File: src/rtl/ru_ctrl_pkg.sv
// ru_ctrl_pkg -- shared definitions for the reduction-unit controller.
// Holds the FSM state encoding, operation mode codes, per-mode step count
// and the microprogram step constants consumed by ru_ctrl_prog.
package ru_ctrl_pkg;

  typedef enum logic [1:0] {
    ST_IDLE  = 2'd0,
    ST_STEP0 = 2'd1,
    ST_STEP1 = 2'd2,
    ST_DONE  = 2'd3
  } state_t;

  typedef enum logic [1:0] {
    MODE_0 = 2'd0,
    MODE_1 = 2'd1,
    MODE_2 = 2'd2,
    MODE_3 = 2'd3
  } mode_t;

  // Where each reduction-unit operand comes from during a step.
  typedef enum logic [1:0] {
    SRC_ZERO = 2'd0,
    SRC_A    = 2'd1,
    SRC_B    = 2'd2,
    SRC_R1   = 2'd3
  } src_t;

  typedef struct packed {
    logic       s_mux;
    logic [2:0] s_mult;
    logic       valid;
    src_t       src0;
    src_t       src1;
  } step_ctrl_t;

  // Values driven to the reduction unit whenever no step is active.
  localparam step_ctrl_t STEP_IDLE = '{s_mux: 1'b0, s_mult: 3'd0, valid: 1'b1,
                                       src0: SRC_ZERO, src1: SRC_ZERO};

  localparam step_ctrl_t M0_S0 = '{s_mux: 1'b0, s_mult: 3'd0, valid: 1'b1,
                                   src0: SRC_A, src1: SRC_B};
  localparam step_ctrl_t M1_S0 = '{s_mux: 1'b1, s_mult: 3'd3, valid: 1'b0,
                                   src0: SRC_A, src1: SRC_B};
  localparam step_ctrl_t M1_S1 = '{s_mux: 1'b1, s_mult: 3'd1, valid: 1'b1,
                                   src0: SRC_R1, src1: SRC_A};
  localparam step_ctrl_t M2_S0 = '{s_mux: 1'b1, s_mult: 3'd4, valid: 1'b0,
                                   src0: SRC_A, src1: SRC_B};
  localparam step_ctrl_t M2_S1 = '{s_mux: 1'b1, s_mult: 3'd2, valid: 1'b1,
                                   src0: SRC_R1, src1: SRC_A};
  localparam step_ctrl_t M3_S0 = '{s_mux: 1'b1, s_mult: 3'd5, valid: 1'b1,
                                   src0: SRC_A, src1: SRC_B};

  // Number of reduction-unit steps an operation takes.
  function automatic logic [1:0] step_count(mode_t m);
    case (m)
      MODE_1, MODE_2: step_count = 2'd2;
      default:        step_count = 2'd1;
    endcase
  endfunction

endpackage

File: src/rtl/ru_ctrl_prog.sv
// ru_ctrl_prog -- combinational microprogram table.
// Ports:
//   mode  : latched operation mode
//   step  : 0 = first step, 1 = second step
//   ctrl  : s_mux / s_mult / valid / operand sources for this step
//   last  : high when this step is the final one of the operation
module ru_ctrl_prog
  import ru_ctrl_pkg::*;
(
  input  mode_t      mode,
  input  logic       step,
  output step_ctrl_t ctrl,
  output logic       last
);

  always_comb begin
    ctrl = STEP_IDLE;
    case (mode)
      MODE_0:  ctrl = M0_S0;
      MODE_1:  ctrl = step ? M1_S1 : M1_S0;
      MODE_2:  ctrl = step ? M2_S1 : M2_S0;
      MODE_3:  ctrl = M3_S0;
      default: ctrl = STEP_IDLE;
    endcase
  end

  assign last = step || (step_count(mode) == 2'd1);

endmodule

File: src/rtl/ru_ctrl.sv
// ru_ctrl -- request/response sequencer for an external reduction unit.
// Accepts one request in IDLE, runs one or two microprogram steps that drive
// the reduction unit, captures its combinational results and holds them in
// DONE until the consumer accepts.
// Ports:
//   clk, rst_n                     : clock, synchronous active-low reset
//   req_valid/req_ready/req_mode/req_a/req_b : request handshake and operands
//   ru_mode/ru_valid/ru_s_mux/ru_s_mult/ru_in0/ru_in1 : reduction-unit controls
//   ru_out0/ru_out1/ru_u           : reduction-unit results (combinational)
//   rsp_valid/rsp_ready/rsp_out0/rsp_out1/rsp_u : response handshake and data
//   busy                           : any state other than IDLE
//   op_count                       : completed-operation counter (wraps)
module ru_ctrl
  import ru_ctrl_pkg::*;
#(
  parameter int Bf              = 8,
  parameter int FIX_POINT_WIDTH = 16
) (
  input  logic                       clk,
  input  logic                       rst_n,
  input  logic                       req_valid,
  output logic                       req_ready,
  input  logic [1:0]                 req_mode,
  input  logic [FIX_POINT_WIDTH-1:0] req_a,
  input  logic [FIX_POINT_WIDTH-1:0] req_b,
  output logic [1:0]                 ru_mode,
  output logic                       ru_valid,
  output logic                       ru_s_mux,
  output logic [2:0]                 ru_s_mult,
  output logic [FIX_POINT_WIDTH-1:0] ru_in0,
  output logic [FIX_POINT_WIDTH-1:0] ru_in1,
  input  logic [FIX_POINT_WIDTH-1:0] ru_out0,
  input  logic [FIX_POINT_WIDTH-1:0] ru_out1,
  input  logic [FIX_POINT_WIDTH-1:0] ru_u,
  output logic                       rsp_valid,
  input  logic                       rsp_ready,
  output logic [FIX_POINT_WIDTH-1:0] rsp_out0,
  output logic [FIX_POINT_WIDTH-1:0] rsp_out1,
  output logic [FIX_POINT_WIDTH-1:0] rsp_u,
  output logic                       busy,
  output logic [15:0]                op_count
);

  // The controller never interprets the fixed-point format; Bf only has to
  // describe a legal format for the attached reduction unit.
  if (Bf < 0 || Bf > FIX_POINT_WIDTH) begin : g_bf_check
    $error("ru_ctrl: Bf must lie within 0..FIX_POINT_WIDTH");
  end

  state_t                     state_q, state_d;
  mode_t                      mode_q;
  logic [FIX_POINT_WIDTH-1:0] a_q, b_q, r1_q;
  logic [FIX_POINT_WIDTH-1:0] rsp0_q, rsp1_q, rspu_q;
  logic [15:0]                cnt_q;

  step_ctrl_t ctrl;
  logic       last;
  logic       in_step;
  logic       accept;

  assign in_step = (state_q == ST_STEP0) || (state_q == ST_STEP1);
  assign accept  = (state_q == ST_IDLE) && req_valid;

  ru_ctrl_prog u_prog (
    .mode (mode_q),
    .step (state_q == ST_STEP1),
    .ctrl (ctrl),
    .last (last)
  );

  function automatic logic [FIX_POINT_WIDTH-1:0] pick(
    src_t                       src,
    logic [FIX_POINT_WIDTH-1:0] a,
    logic [FIX_POINT_WIDTH-1:0] b,
    logic [FIX_POINT_WIDTH-1:0] r1
  );
    case (src)
      SRC_A:   pick = a;
      SRC_B:   pick = b;
      SRC_R1:  pick = r1;
      default: pick = '0;
    endcase
  endfunction

  // State register
  always_ff @(posedge clk) begin
    if (!rst_n) state_q <= ST_IDLE;
    else        state_q <= state_d;
  end

  // Next-state logic
  always_comb begin
    state_d = state_q;
    case (state_q)
      ST_IDLE:  if (req_valid) state_d = ST_STEP0;
      ST_STEP0: state_d = last ? ST_DONE : ST_STEP1;
      ST_STEP1: state_d = ST_DONE;
      ST_DONE:  if (rsp_ready) state_d = ST_IDLE;
      default:  state_d = ST_IDLE;
    endcase
  end

  // Outputs
  always_comb begin
    req_ready = (state_q == ST_IDLE);
    busy      = (state_q != ST_IDLE);
    rsp_valid = (state_q == ST_DONE);
    ru_mode   = 2'd0;
    ru_s_mux  = STEP_IDLE.s_mux;
    ru_s_mult = STEP_IDLE.s_mult;
    ru_valid  = STEP_IDLE.valid;
    ru_in0    = '0;
    ru_in1    = '0;
    if (in_step) begin
      ru_mode   = mode_q;
      ru_s_mux  = ctrl.s_mux;
      ru_s_mult = ctrl.s_mult;
      ru_valid  = ctrl.valid;
      ru_in0    = pick(ctrl.src0, a_q, b_q, r1_q);
      ru_in1    = pick(ctrl.src1, a_q, b_q, r1_q);
    end
  end

  // Operand, intermediate, response and counter registers
  always_ff @(posedge clk) begin
    if (!rst_n) begin
      mode_q <= MODE_0;
      a_q    <= '0;
      b_q    <= '0;
      r1_q   <= '0;
      rsp0_q <= '0;
      rsp1_q <= '0;
      rspu_q <= '0;
      cnt_q  <= '0;
    end else begin
      if (accept) begin
        mode_q <= mode_t'(req_mode);
        a_q    <= req_a;
        b_q    <= req_b;
      end
      if (in_step && !last) begin
        r1_q <= ru_out1;
      end
      if (in_step && last) begin
        rsp0_q <= ru_out0;
        rsp1_q <= ru_out1;
        rspu_q <= ru_u;
      end
      if (state_q == ST_DONE && rsp_ready) begin
        cnt_q <= cnt_q + 16'd1;
      end
    end
  end

  assign rsp_out0 = rsp0_q;
  assign rsp_out1 = rsp1_q;
  assign rsp_u    = rspu_q;
  assign op_count = cnt_q;

endmodule

File: config.mk
export PLATFORM = asap7
export DESIGN_NAME = ru_ctrl
export DESIGN_NICKNAME = d
export VERILOG_FILES = /design/src/rtl/ru_ctrl_pkg.sv /design/src/rtl/ru_ctrl_prog.sv /design/src/rtl/ru_ctrl.sv
export SDC_FILE = /design/constraint.sdc
export NUM_CORES = 1
export LEC_CHECK = 0
export BUFFER_PORTS_ARGS = -buffer_cell BUFx2_ASAP7_75t_R
export CAP_MARGIN = 40
export CORE_ASPECT_RATIO = 0.9
export CORE_MARGIN = 3
export CORE_UTILIZATION = 45
export CORNER = BC
export CTS_CLUSTER_DIAMETER = 40
export DETAILED_ROUTE_END_ITERATION = 10
export HOLD_SLACK_MARGIN = 2.0
export PLACE_DENSITY = 0.83
export SYNTH_ARGS = -nofsm -noshare
export SYNTH_HDL_FRONTEND = slang
export SYNTH_SLANG_ARGS = --single-unit
File: constraint.sdc
# times in ps, capacitances in fF
create_clock -name clk -period 230 [get_ports clk]
set_input_delay 23 -clock clk [delete_from_list [all_inputs] [get_ports clk]]
set_output_delay 23 -clock clk [all_outputs]
set_load 0.5 [all_outputs]
; After elaboration in Yosys (flattened, before gate mapping)
; Index checks and enable logic that the tools add are counted.
[word_totals]
ram_bits = 0
ff_bits = 116
latchBits = 0
rom_bits = 0
out_inout_bits = 106
mem_count = 0
in_bits = 86
[op_classes]
mul = 0
n_eq_ne = 15
order_cmp = 0
mux = 16
n_div = 0
n_reduce_logical = 12
add_sub_neg = 1
bitwise = 0
shift = 0
[ops]
columns = operator, n
row1 = $pmux W16 S3, 2
row2 = $pmux W9 S4, 1
row3 = $mux W16, 2
row4 = $add A16 B1 Y16 const B, 1
row5 = $eq A2 B2 Y1 const B, 8
row6 = $eq A2 B1 Y1 const B, 5
row7 = $mux W2, 4
row8 = $mux W8, 1
row9 = $pmux W2 S4, 1
row10 = $mux W7, 1
row11 = $logic_and A1 B1 Y1, 4
row12 = $logic_not A2 Y1, 2
row13 = $mux W1, 3
row14 = $mux W3, 1
row15 = $logic_or A1 B1 Y1, 2
row16 = $ne A2 B1 Y1 const B, 1
row17 = $ne A2 B2 Y1 const B, 1
row18 = $reduce_and A2 Y1, 1
row19 = $reduce_bool A2 Y1, 1
row20 = $reduce_or A2 Y1, 1
row21 = $logic_not A1 Y1, 1

; Depth between registers and ports, before layout
; Gate-level depths: netlist of the first run.
[logic_depth]
ltp_word = 7
mapped_depth = 7
mapped_depth_nobuf = 5

; Modules after synthesis
; A second synthesis of the first run with hierarchy kept.
[unflattened]
cells_unflattened = 693
area_unflattened_um2 = 85.278
[by_module_without_submodules]
columns = mod, seq_area_each_um2, area_per_inst_um2, cells_per_inst, instances
row1 = ru_ctrl, 33.826, 83.879, 677, 1
row2 = ru_ctrl_prog, 0.000, 1.400, 16, 1

; Least setup slack after synthesis of the first run
; Ideal clock, no wire load.
[synth_timing]
kind = register to register
start = register state_q[0]
end = register cnt_q[9] (netlist: op_count[9])
setup_time_ps = 15.2
path_stages_with_launch = 7
required_ps = 214.8
setup_slack_ps = 23.2
synth_period_minus_slack_ps = 206.8
path_buffers = 1
arrival_time_ps = 191.6
cell_sequence = DFFHQNx1 OR2x6 OR5x1 BUFx6f OR5x1 NAND2x1 AND3x2
[synth_between]
elab_chain_len = 2
[synth_lines]
columns = element, line
row1 = from (decl), ru_ctrl.sv:50  ; state_t state_q, state_d;
row2 = from (signal assigned), ru_ctrl.sv:88  ; else state_q <= state_d;
row3 = $eq A2 B2 Y1, ru_ctrl.sv:149  ; if (state_q == ST_DONE && rsp_ready) begin
row4 = $logic_and A1 B1 Y1, ru_ctrl.sv:149
row5 = to (signal assigned), ru_ctrl.sv:150  ; cnt_q <= cnt_q + 16'd1;
row6 = to (decl), ru_ctrl.sv:54  ; logic [15:0] cnt_q;
; Every way passes these cells.
; A chain may end at the register's enable or synchronous reset.

; Worst setup path in the final report of the first run
[layout_timing]
start = register mode_q[1]
end = output port ru_in1[4]
[layout_between]
elab_chain_len = 5
word_cells_on_any_way = 10
[layout_lines]
columns = element, line
row1 = from (decl), ru_ctrl.sv:51  ; mode_t mode_q;
row2 = from (signal assigned), ru_ctrl.sv:137  ; mode_q <= mode_t'(req_mode);
row3 = "$eq A2 B2 Y1, or another cell as far along", ru_ctrl_prog.sv:18  ; case (mode)
row4 = $pmux W9 S4 *, ru_ctrl_prog.sv:18
row5 = $eq A2 B2 Y1 or $eq A2 B1 Y1 (tied branches), ru_ctrl.sv:77  ; case (src)
row6 = $pmux W16 S3 *, ru_ctrl.sv:77
row7 = $mux W16 *, ru_ctrl.sv:114  ; if (in_step) begin
row8 = to (decl), ru_ctrl.sv:31  ; output logic [FIX_POINT_WIDTH-1:0] ru_in1,
; Every way passes the cells marked *; elsewhere a longest branch is shown, timed or not.

==> metrics.md, run 1 <==
| Metric | Value |
|---|---|
| Syn Std Cell Area | `75.20 um^2` |
| Worst R2R End | `op_count[9]` |
| Initial DRC Count | `188` |
| RSZ-0062 raised after global routing | `true` |
| Routed Antenna Nets | `0` |
| All-Layer GR Usage | `0.07805` |
| Rows | `44` |
| Max-slew headroom | `0.6974` |
| DRC | `0` |
| Area Overhead vs Synth | `45.42%` |
| CP arrival | `228 ps` |
| Setup ws final | `-20.59 ps` |
| Share of Yosys cell area claimed by the top area cell type | `0.4498` |
| H-tree depth | `4` |
| #FFs+latches synth | `116` |
| CP max FO | `9` |
| Cell Count, Final, Fillers Out | `1041` |
| Pre-antenna DRT Iters | `4` |
| CTS tree | `done` |
| Final setup vio count | `34` |
| Clock root cell | `BUFx4` |
| Final HPWL DP | `1.629 mm` |
| Initial Utilization | `0.4670` |
| CTS max path bufs | `2` |
| XOR/XNOR Fraction of Synth Area | `0.01066` |
| Worst Path Required | `207 ps` |
| Clock latency on the worst-skew pair | `61 ps` |
| Tightest hold margin | `5.869 ps` |
| GPL Wtd Cong | `0.5434` |
| Worst Setup SP | `mode_q[1]` |
| CTS sink count | `116` |
| Worst-path clk slew | `11 ps` |
| Hold WC Path Type | `input pin to register` |
| Nets | `1028` |
| Pleak | `between 70 and 80 nW` |
| Synth area leaders | `DFFHQNx1 (45%), OA211x2 (19%), NAND2x1 (12%)` |
| Die W | `19.63 um` |
| Max-cap violation count | `0` |
| Critical path startpoint category | `register` |
| Final WL | `roughly 2.4 mm` |
| Commonest cells after routing, fill and taps aside | `BUFx2 (330), OA211x2 (124), DFFHQNx1 (114), NAND2x1 (104), INVx1 (93)` |
| IO Port Bufs | `roughly 190` |
| Ant diodes | `0` |
| Area leader, netlist | `DFFHQNx1` |
| Worst Max-Slew Pin Slew | `96.85 ps` |
| Fmax achieved | `3991 MHz` |
| Vias/cell | `6.601` |
| Worst Setup End Kind | `output pin` |
| Adder-Cell Fraction of Synth Area | `0` |
| Die footprint | `358.4 um^2` |
| Largest family of logic cells by synthesized area | `compound AO/OA/AOI/OAI gates` |
| Yosys warning count | `1` |
| Place WS | `17.67 ps` |
| Fraction of the mapped netlist area in compound gates | `0.2472` |
| Routed via count | `6872` |
| Leading cell type in the layout, fill and taps excluded | `BUFx2` |
| Final Critical Period | `250.6 ps` |
| Synthesized instance count | `588` |
| Global-route wire length before repair | `3.531 mm` |
| Crit path to | `ru_in1[4]` |
| Final Hold Vio Count | `0` |
| Register area share after synthesis | `0.4498` |
| DP Cell Count | `836` |
| Worst ir drop on vdd | `around 9.5 mV` |
| CP max stage cell | `DFFHQNx1` |
| Pin count of the biggest net entering global routing | `47` |
| IO Count | `192` |
| Crit-path cells | `XOR2x2, AND3x4, BUFx6f, NAND2x1, OA211x2, BUFx3` |
| R2r setup slk | `7 ps` |
| Vias in the first global route | `6556` |
| Slew Limit Fails | `0` |
| Mean Syn Cell Area | `0.1279 um^2` |
| Fin crit share | `1.090` |
| Worst r2r src | `state_q[0]` |
| Syn_nets | `674` |
| Share of cells above drive strength 1 | `0.5887` |
| Slowest Stage Delay on Critical Path | `40 ps` |
| R2r worst-path depth | `7` |
| Routed len/inst | `2.299 um` |
| Vert. Die Dim | `18.26 um` |
| Synth unique cells | `21` |
| CP Class | `register to output pin` |
| TritonCTS Buffers | `17` |
| Outcome | `complete, but fails checks` |
| Failing checks | `negative setup slack` |
| Power Density | `about 27000 nW/um^2` |
| Core area | `161.0 um^2` |
| Setup Skew | `3.308 ps` |
| Simple-gate area share of the yosys netlist | `0.1941` |
| GRT Residual Overflow | `0` |
metrics by stage:
step | utilization | area, um^2 | power (mW) | setup TNS (ps)
after floorplan | - | 75.20 | 1.682 | 0
after global placement | 0.5576 | 89.78 | 1.905 | 0
after detailed placement | 0.5576 | 89.78 | 1.913 | 0
after CTS | 0.6758 | 108.8 | 2.926 | -543.8
after global routing | 0.6792 | 109.4 | 3.024 | -828.3
final | 0.6792 | 109.4 | 2.936 | -529.0
state kept, by name, indices dropped and copies added (netlist names):
register	cells
a_q	16
b_q	16
mode_q	2
op_count	16
r1_q	16
rsp_out0	16
rsp_out1	16
rsp_u	16
state_q	2
power breakdown:
group | switching (mW) | leakage, nW | internal [mW]
registers | 0.0996 | 18.9 | 0.995
clock network | 0.313 | 4.86 | 0.615
logic | 0.412 | 47.1 | 0.501
total | 0.824 | 70.8 | 2.11
layer usage:
metal / track usage / wire length [um] / up-vias
M3: 0.1365 / 1034 / 524
M1: - / - / 2686
M2: 0.1519 / 776 / 3549
M7: 0 / 0 / -
M4: 0.06037 / 418 / 113
M5: 0.03745 / 164 / 0
M6: 0 / 0 / 0
how the worst min path moves through the flow:
stage                     from           to  slack, ps  cells after the start
floorplan             req_a[0]       a_q[0]         34                      1
global placement       ru_u[0]     rsp_u[0]         45                      2
detailed placement    ru_u[11]    rsp_u[11]         46                      2
CTS                 ru_out0[7]  rsp_out0[7]          4                      4
global route          req_b[6]       b_q[6]          3                      4
finish                req_b[6]       b_q[6]          6                      4
cell families (layout without fill, tap and decap cells):
| group | count (synthesis) | count (layout) |
|---|---|---|
| XOR/XNOR | 5 | 5 |
| AO/OA/AOI/OAI | 166 | 166 |
| flip-flops | 116 | 116 |
| AND/OR/NAND/NOR | 163 | 164 |
| buffers and inverters | 138 | 502 |
worst max-delay path: cells and delay by family, from the launching register on:
family,cells,cell delay (ps)
compound gates,1,26
simple gates,2,34
xor+xnor,1,29
flops,1,40
buf+inv,2,33
timing repair:
item / in CTS / in global routing
resized for setup: 31 / 27
pin swaps: 2 / 2
setup buffers: 6 / 0
hold buffers: 166 / 0
gates cloned: 3 / 0
endpoints found under the hold margin: 101 / 0
setup endpoints to repair: 37 / 38
final cells by class:
class | count | area [um^2]
Timing Repair Buffer | 378 | 29.03
Inverter | 94 | 4.126
Tap cell | 88 | 2.566
Multi-Input combinational cell | 335 | 34.48
Fill cell | 725 | 51.66
Clock buffer | 30 | 5.307
Sequential cell | 116 | 33.85
cells in the mapped netlist:
master,number
OA211x2,124
AND3x1,12
BUFx6f,1
OR3x1,19
OR2x2,2
NOR2x1,1
NOR3x1,1
OR5x1,3
NAND2x1,107
OA21x2,1
OR4x1,5
XOR2x2,1
INVx1,94
AND3x2,1
OR2x6,1
OAI21x1,15
DFFHQNx1,116
BUFx2,43
XNOR2x2,4
AO21x1,26
AND2x2,11
Note: power is estimated with default switching activity, not from simulation.
==> run 2: changes to the inputs <==
CELL_PAD_IN_SITES_DETAIL_PLACEMENT = 0   (was unset)
CELL_PAD_IN_SITES_GLOBAL_PLACEMENT = 1   (was unset)
CORE_UTILIZATION = 40   (was 45)
PLACE_DENSITY = 0.92   (was 0.83)
==> metrics.md, run 2 (synthesis gave the netlist of run 1 again) <==
| Metric | Value |
|---|---|
| Commonest cells after routing, fill and taps aside | `BUFx2 (360), OA211x2 (124), DFFHQNx1 (115), NAND2x1 (105), INVx1 (92) (was BUFx2 (330), OA211x2 (124), DFFHQNx1 (114), NAND2x1 (104), INVx1 (93))` |
| Worst Max-Slew Pin Slew | `82.89 ps (was 96.85 ps)` |
| Crit path max-delay family | `flip-flops (unchanged)` |
| Power Density | `27210 nW/um^2 (was 26840 nW/um^2)` |
| Worst Setup SP | `mode_q[1] (unchanged)` |
| Worst Path Required | `207 ps (about the same)` |
| Die W | `20.45 um (was 19.63 um)` |
| Setup ws final | `-19.14 ps (was -20.59 ps)` |
| H-tree depth | `4 (unchanged)` |
| R2r setup slk | `5 ps (was 7 ps)` |
| CP Depth | `6 (unchanged)` |
| Routed via count | `6840 (was 6872)` |
| GRT Residual Overflow | `0 (unchanged)` |
| Final HPWL DP | `1.679 mm (was 1.629 mm)` |
| Routed Antenna Nets | `0 (unchanged)` |
| Fin crit share | `1.083 (was 1.090)` |
| Final WL | `2.399 mm (was 2.393 mm)` |
| Rows | `47 (was 44)` |
| All-Layer GR Usage | `0.07140 (was 0.07805)` |
| CP Class | `register to output pin (unchanged)` |
| Critical path startpoint category | `register (unchanged)` |
| Failing checks | `negative setup slack (unchanged)` |
| GPL Wtd Cong | `0.5391 (was 0.5434)` |
| Pin count of the biggest net entering global routing | `46 (was 47)` |
| Hold WC Path Type | `input pin to register (unchanged)` |
| Setup Skew | `4.458 ps (was 3.308 ps)` |
| Worst R2R End | `op_count[9] (unchanged)` |
| Global-route wire length before repair | `3.496 mm (was 3.531 mm)` |
| Ant diodes | `0 (unchanged)` |
| Outcome | `complete, but fails checks (unchanged)` |
| Vert. Die Dim | `19.01 um (was 18.26 um)` |
| Clock latency on the worst-skew pair | `61 ps (about the same)` |
| TritonCTS Buffers | `17 (unchanged)` |
| Leading cell type in the layout, fill and taps excluded | `BUFx2 (unchanged)` |
| Place WS | `14.23 ps (was 17.67 ps)` |
| CTS max path bufs | `2 (unchanged)` |
| Vias in the first global route | `6431 (was 6556)` |
| Max-cap violation count | `0 (unchanged)` |
| CP max stage cell | `DFFHQNx1 (unchanged)` |
| CTS tree | `done (unchanged)` |
| Clock root cell | `BUFx4 (unchanged)` |
| Pre-antenna DRT Iters | `4 (unchanged)` |
| Core area | `183.0 um^2 (was 161.0 um^2)` |
| RSZ-0062 raised after global routing | `true (unchanged)` |
| Max-slew headroom | `0.7410 (was 0.6974)` |
| Worst-path clk slew | `12 ps (was 11 ps)` |
| Crit path to | `ru_in0[6] (was ru_in1[4])` |
| DRC | `0 (unchanged)` |
| Vias/cell | `6.435 (was 6.601)` |
| Total power draw | `3.015 mW (was 2.936 mW)` |
| Worst r2r src | `state_q[1] (was state_q[0])` |
| Worst Path Buf+Inv | `2 (unchanged)` |
| Initial Utilization | `0.4110 (was 0.4670)` |
| Final setup vio count | `33 (was 34)` |
| Crit-path cells | `XOR2x2, AND3x4, BUFx6f, NAND2x1, OA211x2, BUFx2 (was XOR2x2, AND3x4, BUFx6f, NAND2x1, OA211x2, BUFx3)` |
| CTS sink count | `116 (unchanged)` |
| Die footprint | `388.8 um^2 (was 358.4 um^2)` |
| Initial DRC Count | `177 (was 188)` |
| Routed len/inst | `2.257 um (was 2.299 um)` |
| Area Overhead vs Synth | `47.36% (was 45.42%)` |
| Final Critical Period | `249.1 ps (was 250.6 ps)` |
| Fmax achieved | `4014 MHz (was 3991 MHz)` |
| Slew Limit Fails | `0 (unchanged)` |
| R2r worst-path depth | `7 (unchanged)` |
| CP max FO | `14 (was 9)` |
| Worst Setup End Kind | `output pin (unchanged)` |
| Final Hold Vio Count | `0 (unchanged)` |
| Pleak | `72.00 nW (was 70.83 nW)` |
| Nets | `1042 (was 1028)` |
| CP arrival | `226 ps (was 228 ps)` |
| Worst ir drop on vdd | `8.095 mV (was 9.536 mV)` |
| IO Port Bufs | `191 (unchanged)` |
| Slowest Stage Delay on Critical Path | `40 ps (about the same)` |
| IO Count | `192 (unchanged)` |
| Share of cells above drive strength 1 | `0.5955 (was 0.5887)` |
[run 2: cell types whose count changed in the layout (fill, tap and decap cells not counted), moves of 2 or more]
| cell | delta |
|---|---|
| AND2x2 | -2 |
| AND2x4 | +2 |
| BUFx2 | +30 |
| BUFx3 | -17 |
| BUFx4f | -3 |
| INVx3 | +5 |
[run 2: cell type report]
| class | count | area [um^2] |
|---|---|---|
| clock buffer | 28 | 5.511 |
| fill | 893 | 72.14 |
| multi-input combinational | 337 | 34.85 |
| tap | 94 | 2.741 |
| timing repair buffer | 390 | 29.44 |
| inverter | 94 | 4.155 |
| sequential | 116 | 33.84 |
| clock inverter | 4 | 0.2916 |
[run 2: worst min-delay path, delay by kind of cell]
kind,cells,cell delay (ps)
AOI/OAI and AO/OA,1,21
buffers and inverters,3,34
[run 2: power breakdown]
| group | switching (mW) | leakage, nW | internal, mW | total (mW) |
|---|---|---|---|---|
| Clock | 0.331 | 5.39 | 0.669 | 1.00 |
| Combinational | 0.421 | 47.7 | 0.504 | 0.925 |
| Sequential | 0.0961 | 18.9 | 0.994 | 1.09 |
[run 2: how the worst min path moves through the flow]
stage | startpoint | end | slack [ps] | depth (start not counted)
CTS | ru_out0[9] | rsp_out0[9] | 3 | 4
floorplan | req_a[0] | a_q[0] | 34 | 1
global route | ru_out0[12] | rsp_out0[12] | 2 | 4
finish | ru_out0[14] | rsp_out0[14] | 4 | 4
detailed placement | ru_out0[6] | rsp_out0[6] | 46 | 2
global placement | ru_out0[15] | rsp_out0[15] | 45 | 2
[run 2: per-layer routing]
layer	wire length (um)	up-vias	track usage
M1	-	2718	-
M2	794	3513	0.1396
M3	1000	504	0.1232
M4	464	105	0.06365
M5	138	0	0.02816
M6	0	0	0
M7	0	-	0
[run 2: through the flow]
stage          hold WS [ps]  cell area (um^2)  setup TNS [ps]  std cells    util
2_1_floorplan         34.08             75.20               0        588       -
3_3_place_gp          45.49             90.37               0        846  0.4939
3_5_place_dp          45.58             90.37               0        846  0.4939
4_1_cts               3.171             109.9          -478.1       1054  0.6009
5_1_grt               2.046             110.8          -749.5       1063  0.6057
6_report              4.374             110.8          -510.0       1063  0.6057
[run 2: timing repair]
action / 4_1_cts / 5_1_grt
endpoints found under the setup margin: 37 / 39
hold buffers: 166 / 0
resized for setup: 24 / 3
gates cloned: 4 / 1
setup buffers: 6 / 8
pin swaps: 6 / 3
endpoints found under the hold margin: 101 / 0
==> run 3: changes to the inputs <==
clock period = 270 ps   (was 230 ps; I/O delays follow)
==> metrics.md, run 3 (synthesis gave the netlist of run 1 again) <==
| Metric | Value |
|---|---|
| Outcome | `completed (was complete, but fails checks)` |
| Place WS | `50.73 ps (was 14.23 ps)` |
| CTS sink count | `116 (unchanged)` |
| Fmax achieved | `3820 MHz` |
| Tightest hold margin | `6.733 ps (was 4.374 ps)` |
| Worst Setup End Kind | `output pin (unchanged)` |
| Final HPWL DP | `1.674 mm (was 1.679 mm)` |
| Slew Limit Fails | `0 (unchanged)` |
| Vias/cell | `6.497 (was 6.435)` |
| Area Overhead vs Synth | `43.62% (was 47.36%)` |
| Final Critical Period | `261.8 ps` |
| RSZ-0062 raised after global routing | `true (unchanged)` |
| CTS tree | `done (unchanged)` |
| Commonest cells after routing, fill and taps aside | `BUFx2 (356), OA211x2 (124), DFFHQNx1 (114), NAND2x1 (105), INVx1 (94) (was BUFx2 (360), OA211x2 (124), DFFHQNx1 (115), NAND2x1 (105), INVx1 (92))` |
| Die footprint | `388.8 um^2 (unchanged)` |
| Final WL | `2.381 mm (was 2.399 mm)` |
| R2r setup slk | `54 ps (was 5 ps)` |
| Initial Utilization | `0.4110 (unchanged)` |
| Initial DRC Count | `233 (was 177)` |
| Hold WC Path Type | `input pin to register (unchanged)` |
| Fin crit share | `0.9695` |
| Vias in the first global route | `6444 (was 6431)` |
| Leading cell type in the layout, fill and taps excluded | `BUFx2 (unchanged)` |
| Final setup vio count | `0 (was 33)` |
| DRC | `0 (unchanged)` |
| GRT Residual Overflow | `0 (unchanged)` |
| Max-slew headroom | `0.6870 (was 0.7410)` |
| Power Density | `22820 nW/um^2 (was 27210 nW/um^2)` |
| Worst Path Required | `243 ps (was 207 ps)` |
| Worst-path clk slew | `11 ps (was 12 ps)` |
| Die W | `20.45 um (unchanged)` |
| Routed len/inst | `2.283 um (was 2.257 um)` |
| IO Port Bufs | `191 (unchanged)` |
| Rows | `47 (unchanged)` |
| Worst ir drop on vdd | `6.146 mV (was 8.095 mV)` |
| Clock latency on the worst-skew pair | `62 ps (was 61 ps)` |
| H-tree depth | `4 (unchanged)` |
| Vert. Die Dim | `19.01 um (unchanged)` |
| Pin count of the biggest net entering global routing | `47 (was 46)` |
| CP Class | `register to output pin (unchanged)` |
| IO Count | `192 (unchanged)` |
| CP max FO | `19 (was 14)` |
| Number of fill cells | `920 (was 893)` |
| CTS max path bufs | `2 (unchanged)` |
| Final Hold Vio Count | `0 (unchanged)` |
| Worst Max-Slew Pin Slew | `100.2 ps (was 82.89 ps)` |
| Clock root cell | `BUFx4 (unchanged)` |
| Ant diodes | `0 (unchanged)` |
| TritonCTS Buffers | `17 (unchanged)` |
| Pre-antenna DRT Iters | `2 (was 4)` |
| Routed Antenna Nets | `0 (unchanged)` |
| R2r worst-path depth | `5 (was 7)` |
| WHS Path Cells | `4 (unchanged)` |
| Setup ws final | `8.224 ps (was -19.14 ps)` |
| Max-cap violation count | `0 (unchanged)` |
| Critical path startpoint category | `register (unchanged)` |
| CP arrival | `235 ps (was 226 ps)` |
| Pleak | `68.39 nW (was 72.00 nW)` |
| Core area | `183.0 um^2 (unchanged)` |
| GPL Wtd Cong | `0.5357 (was 0.5391)` |
| Routed via count | `6776 (was 6840)` |
| Setup Skew | `3.430 ps (was 4.458 ps)` |
| All-Layer GR Usage | `0.07221 (was 0.07140)` |
| Total Neg Setup Slack | `0 ps (was -510.0 ps)` |
| Nets | `1022 (was 1042)` |
| Share of cells above drive strength 1 | `0.5848 (was 0.5955)` |
| Finished Core Util | `0.5903 (was 0.6057)` |
| Global-route wire length before repair | `3.520 mm (was 3.496 mm)` |
[run 3: cell types whose count changed in the layout (fill, tap and decap cells not counted), moves of 3 or more]
cell	delta
AND2x4	-3
BUFx6f	-6
BUFx2	-4
NAND2x2	-3
BUFx3	-11
AND2x2	+3
INVx3	+3
[run 3: final cells by class]
| cell class | instances | area [um^2] | share of cell area |
|---|---|---|---|
| well taps | 94 | 2.741 | 0.02538 |
| clock inverters | 10 | 0.8019 | 0.007424 |
| inverters | 94 | 4.112 | 0.03807 |
| repair buffers | 373 | 27.77 | 0.2572 |
| flip-flops and latches | 116 | 33.85 | 0.3134 |
| clock buffers | 22 | 4.505 | 0.04171 |
| multi-input cells | 334 | 34.22 | 0.3168 |
[run 3: report_power, final]
| part | leakage, nW | switching (mW) | internal (mW) |
|---|---|---|---|
| logic | 44.6 | 0.339 | 0.407 |
| clock network | 4.87 | 0.300 | 0.486 |
| registers | 18.9 | 0.0845 | 0.847 |
| total | 68.4 | 0.724 | 1.74 |
[run 3: path summary, 6_finish.rpt]
check	startpoint	to
worst min-delay path	rsp_ready	op_count[0]
worst max register to register	state_q[0]	op_count[9]
worst min register to register	op_count[10]	op_count[10]
worst max-delay path	mode_q[0]	ru_in1[2]
[run 3: per-layer routing]
layer | up-vias | wire (um) | track usage
M7 | - | 0 | 0
M6 | 0 | 0 | 0
M5 | 2 | 151 | 0.03161
M4 | 111 | 440 | 0.05862
M3 | 503 | 991 | 0.1261
M2 | 3485 | 797 | 0.1417
M1 | 2675 | - | -
[run 3: timing repair]
item	CTS	global route
setup endpoints to repair	23	22
pin swaps	1	2
gates cloned	0	1
hold buffers	165	0
hold endpoints to repair	101	0
resized for setup	3	5
setup buffers	0	2
[run 3: per-stage QoR]
step / area, um^2 / total power, mW / instances
floorplan: 75.20 / 1.433 / 588
global placement: 89.99 / 1.630 / 843
detailed placement: 89.99 / 1.632 / 843
CTS: 107.6 / 2.465 / 1040
global route: 108.0 / 2.545 / 1043
finish: 108.0 / 2.464 / 1043
[run 3: worst max-delay path, cell delays in order, from the launching register on]
cell	delay, ps
DFFHQNx1	43
XOR2x2	33
AND3x4	25
BUFx12f	17
NAND2x1	9
OA211x2	27
BUFx2	15
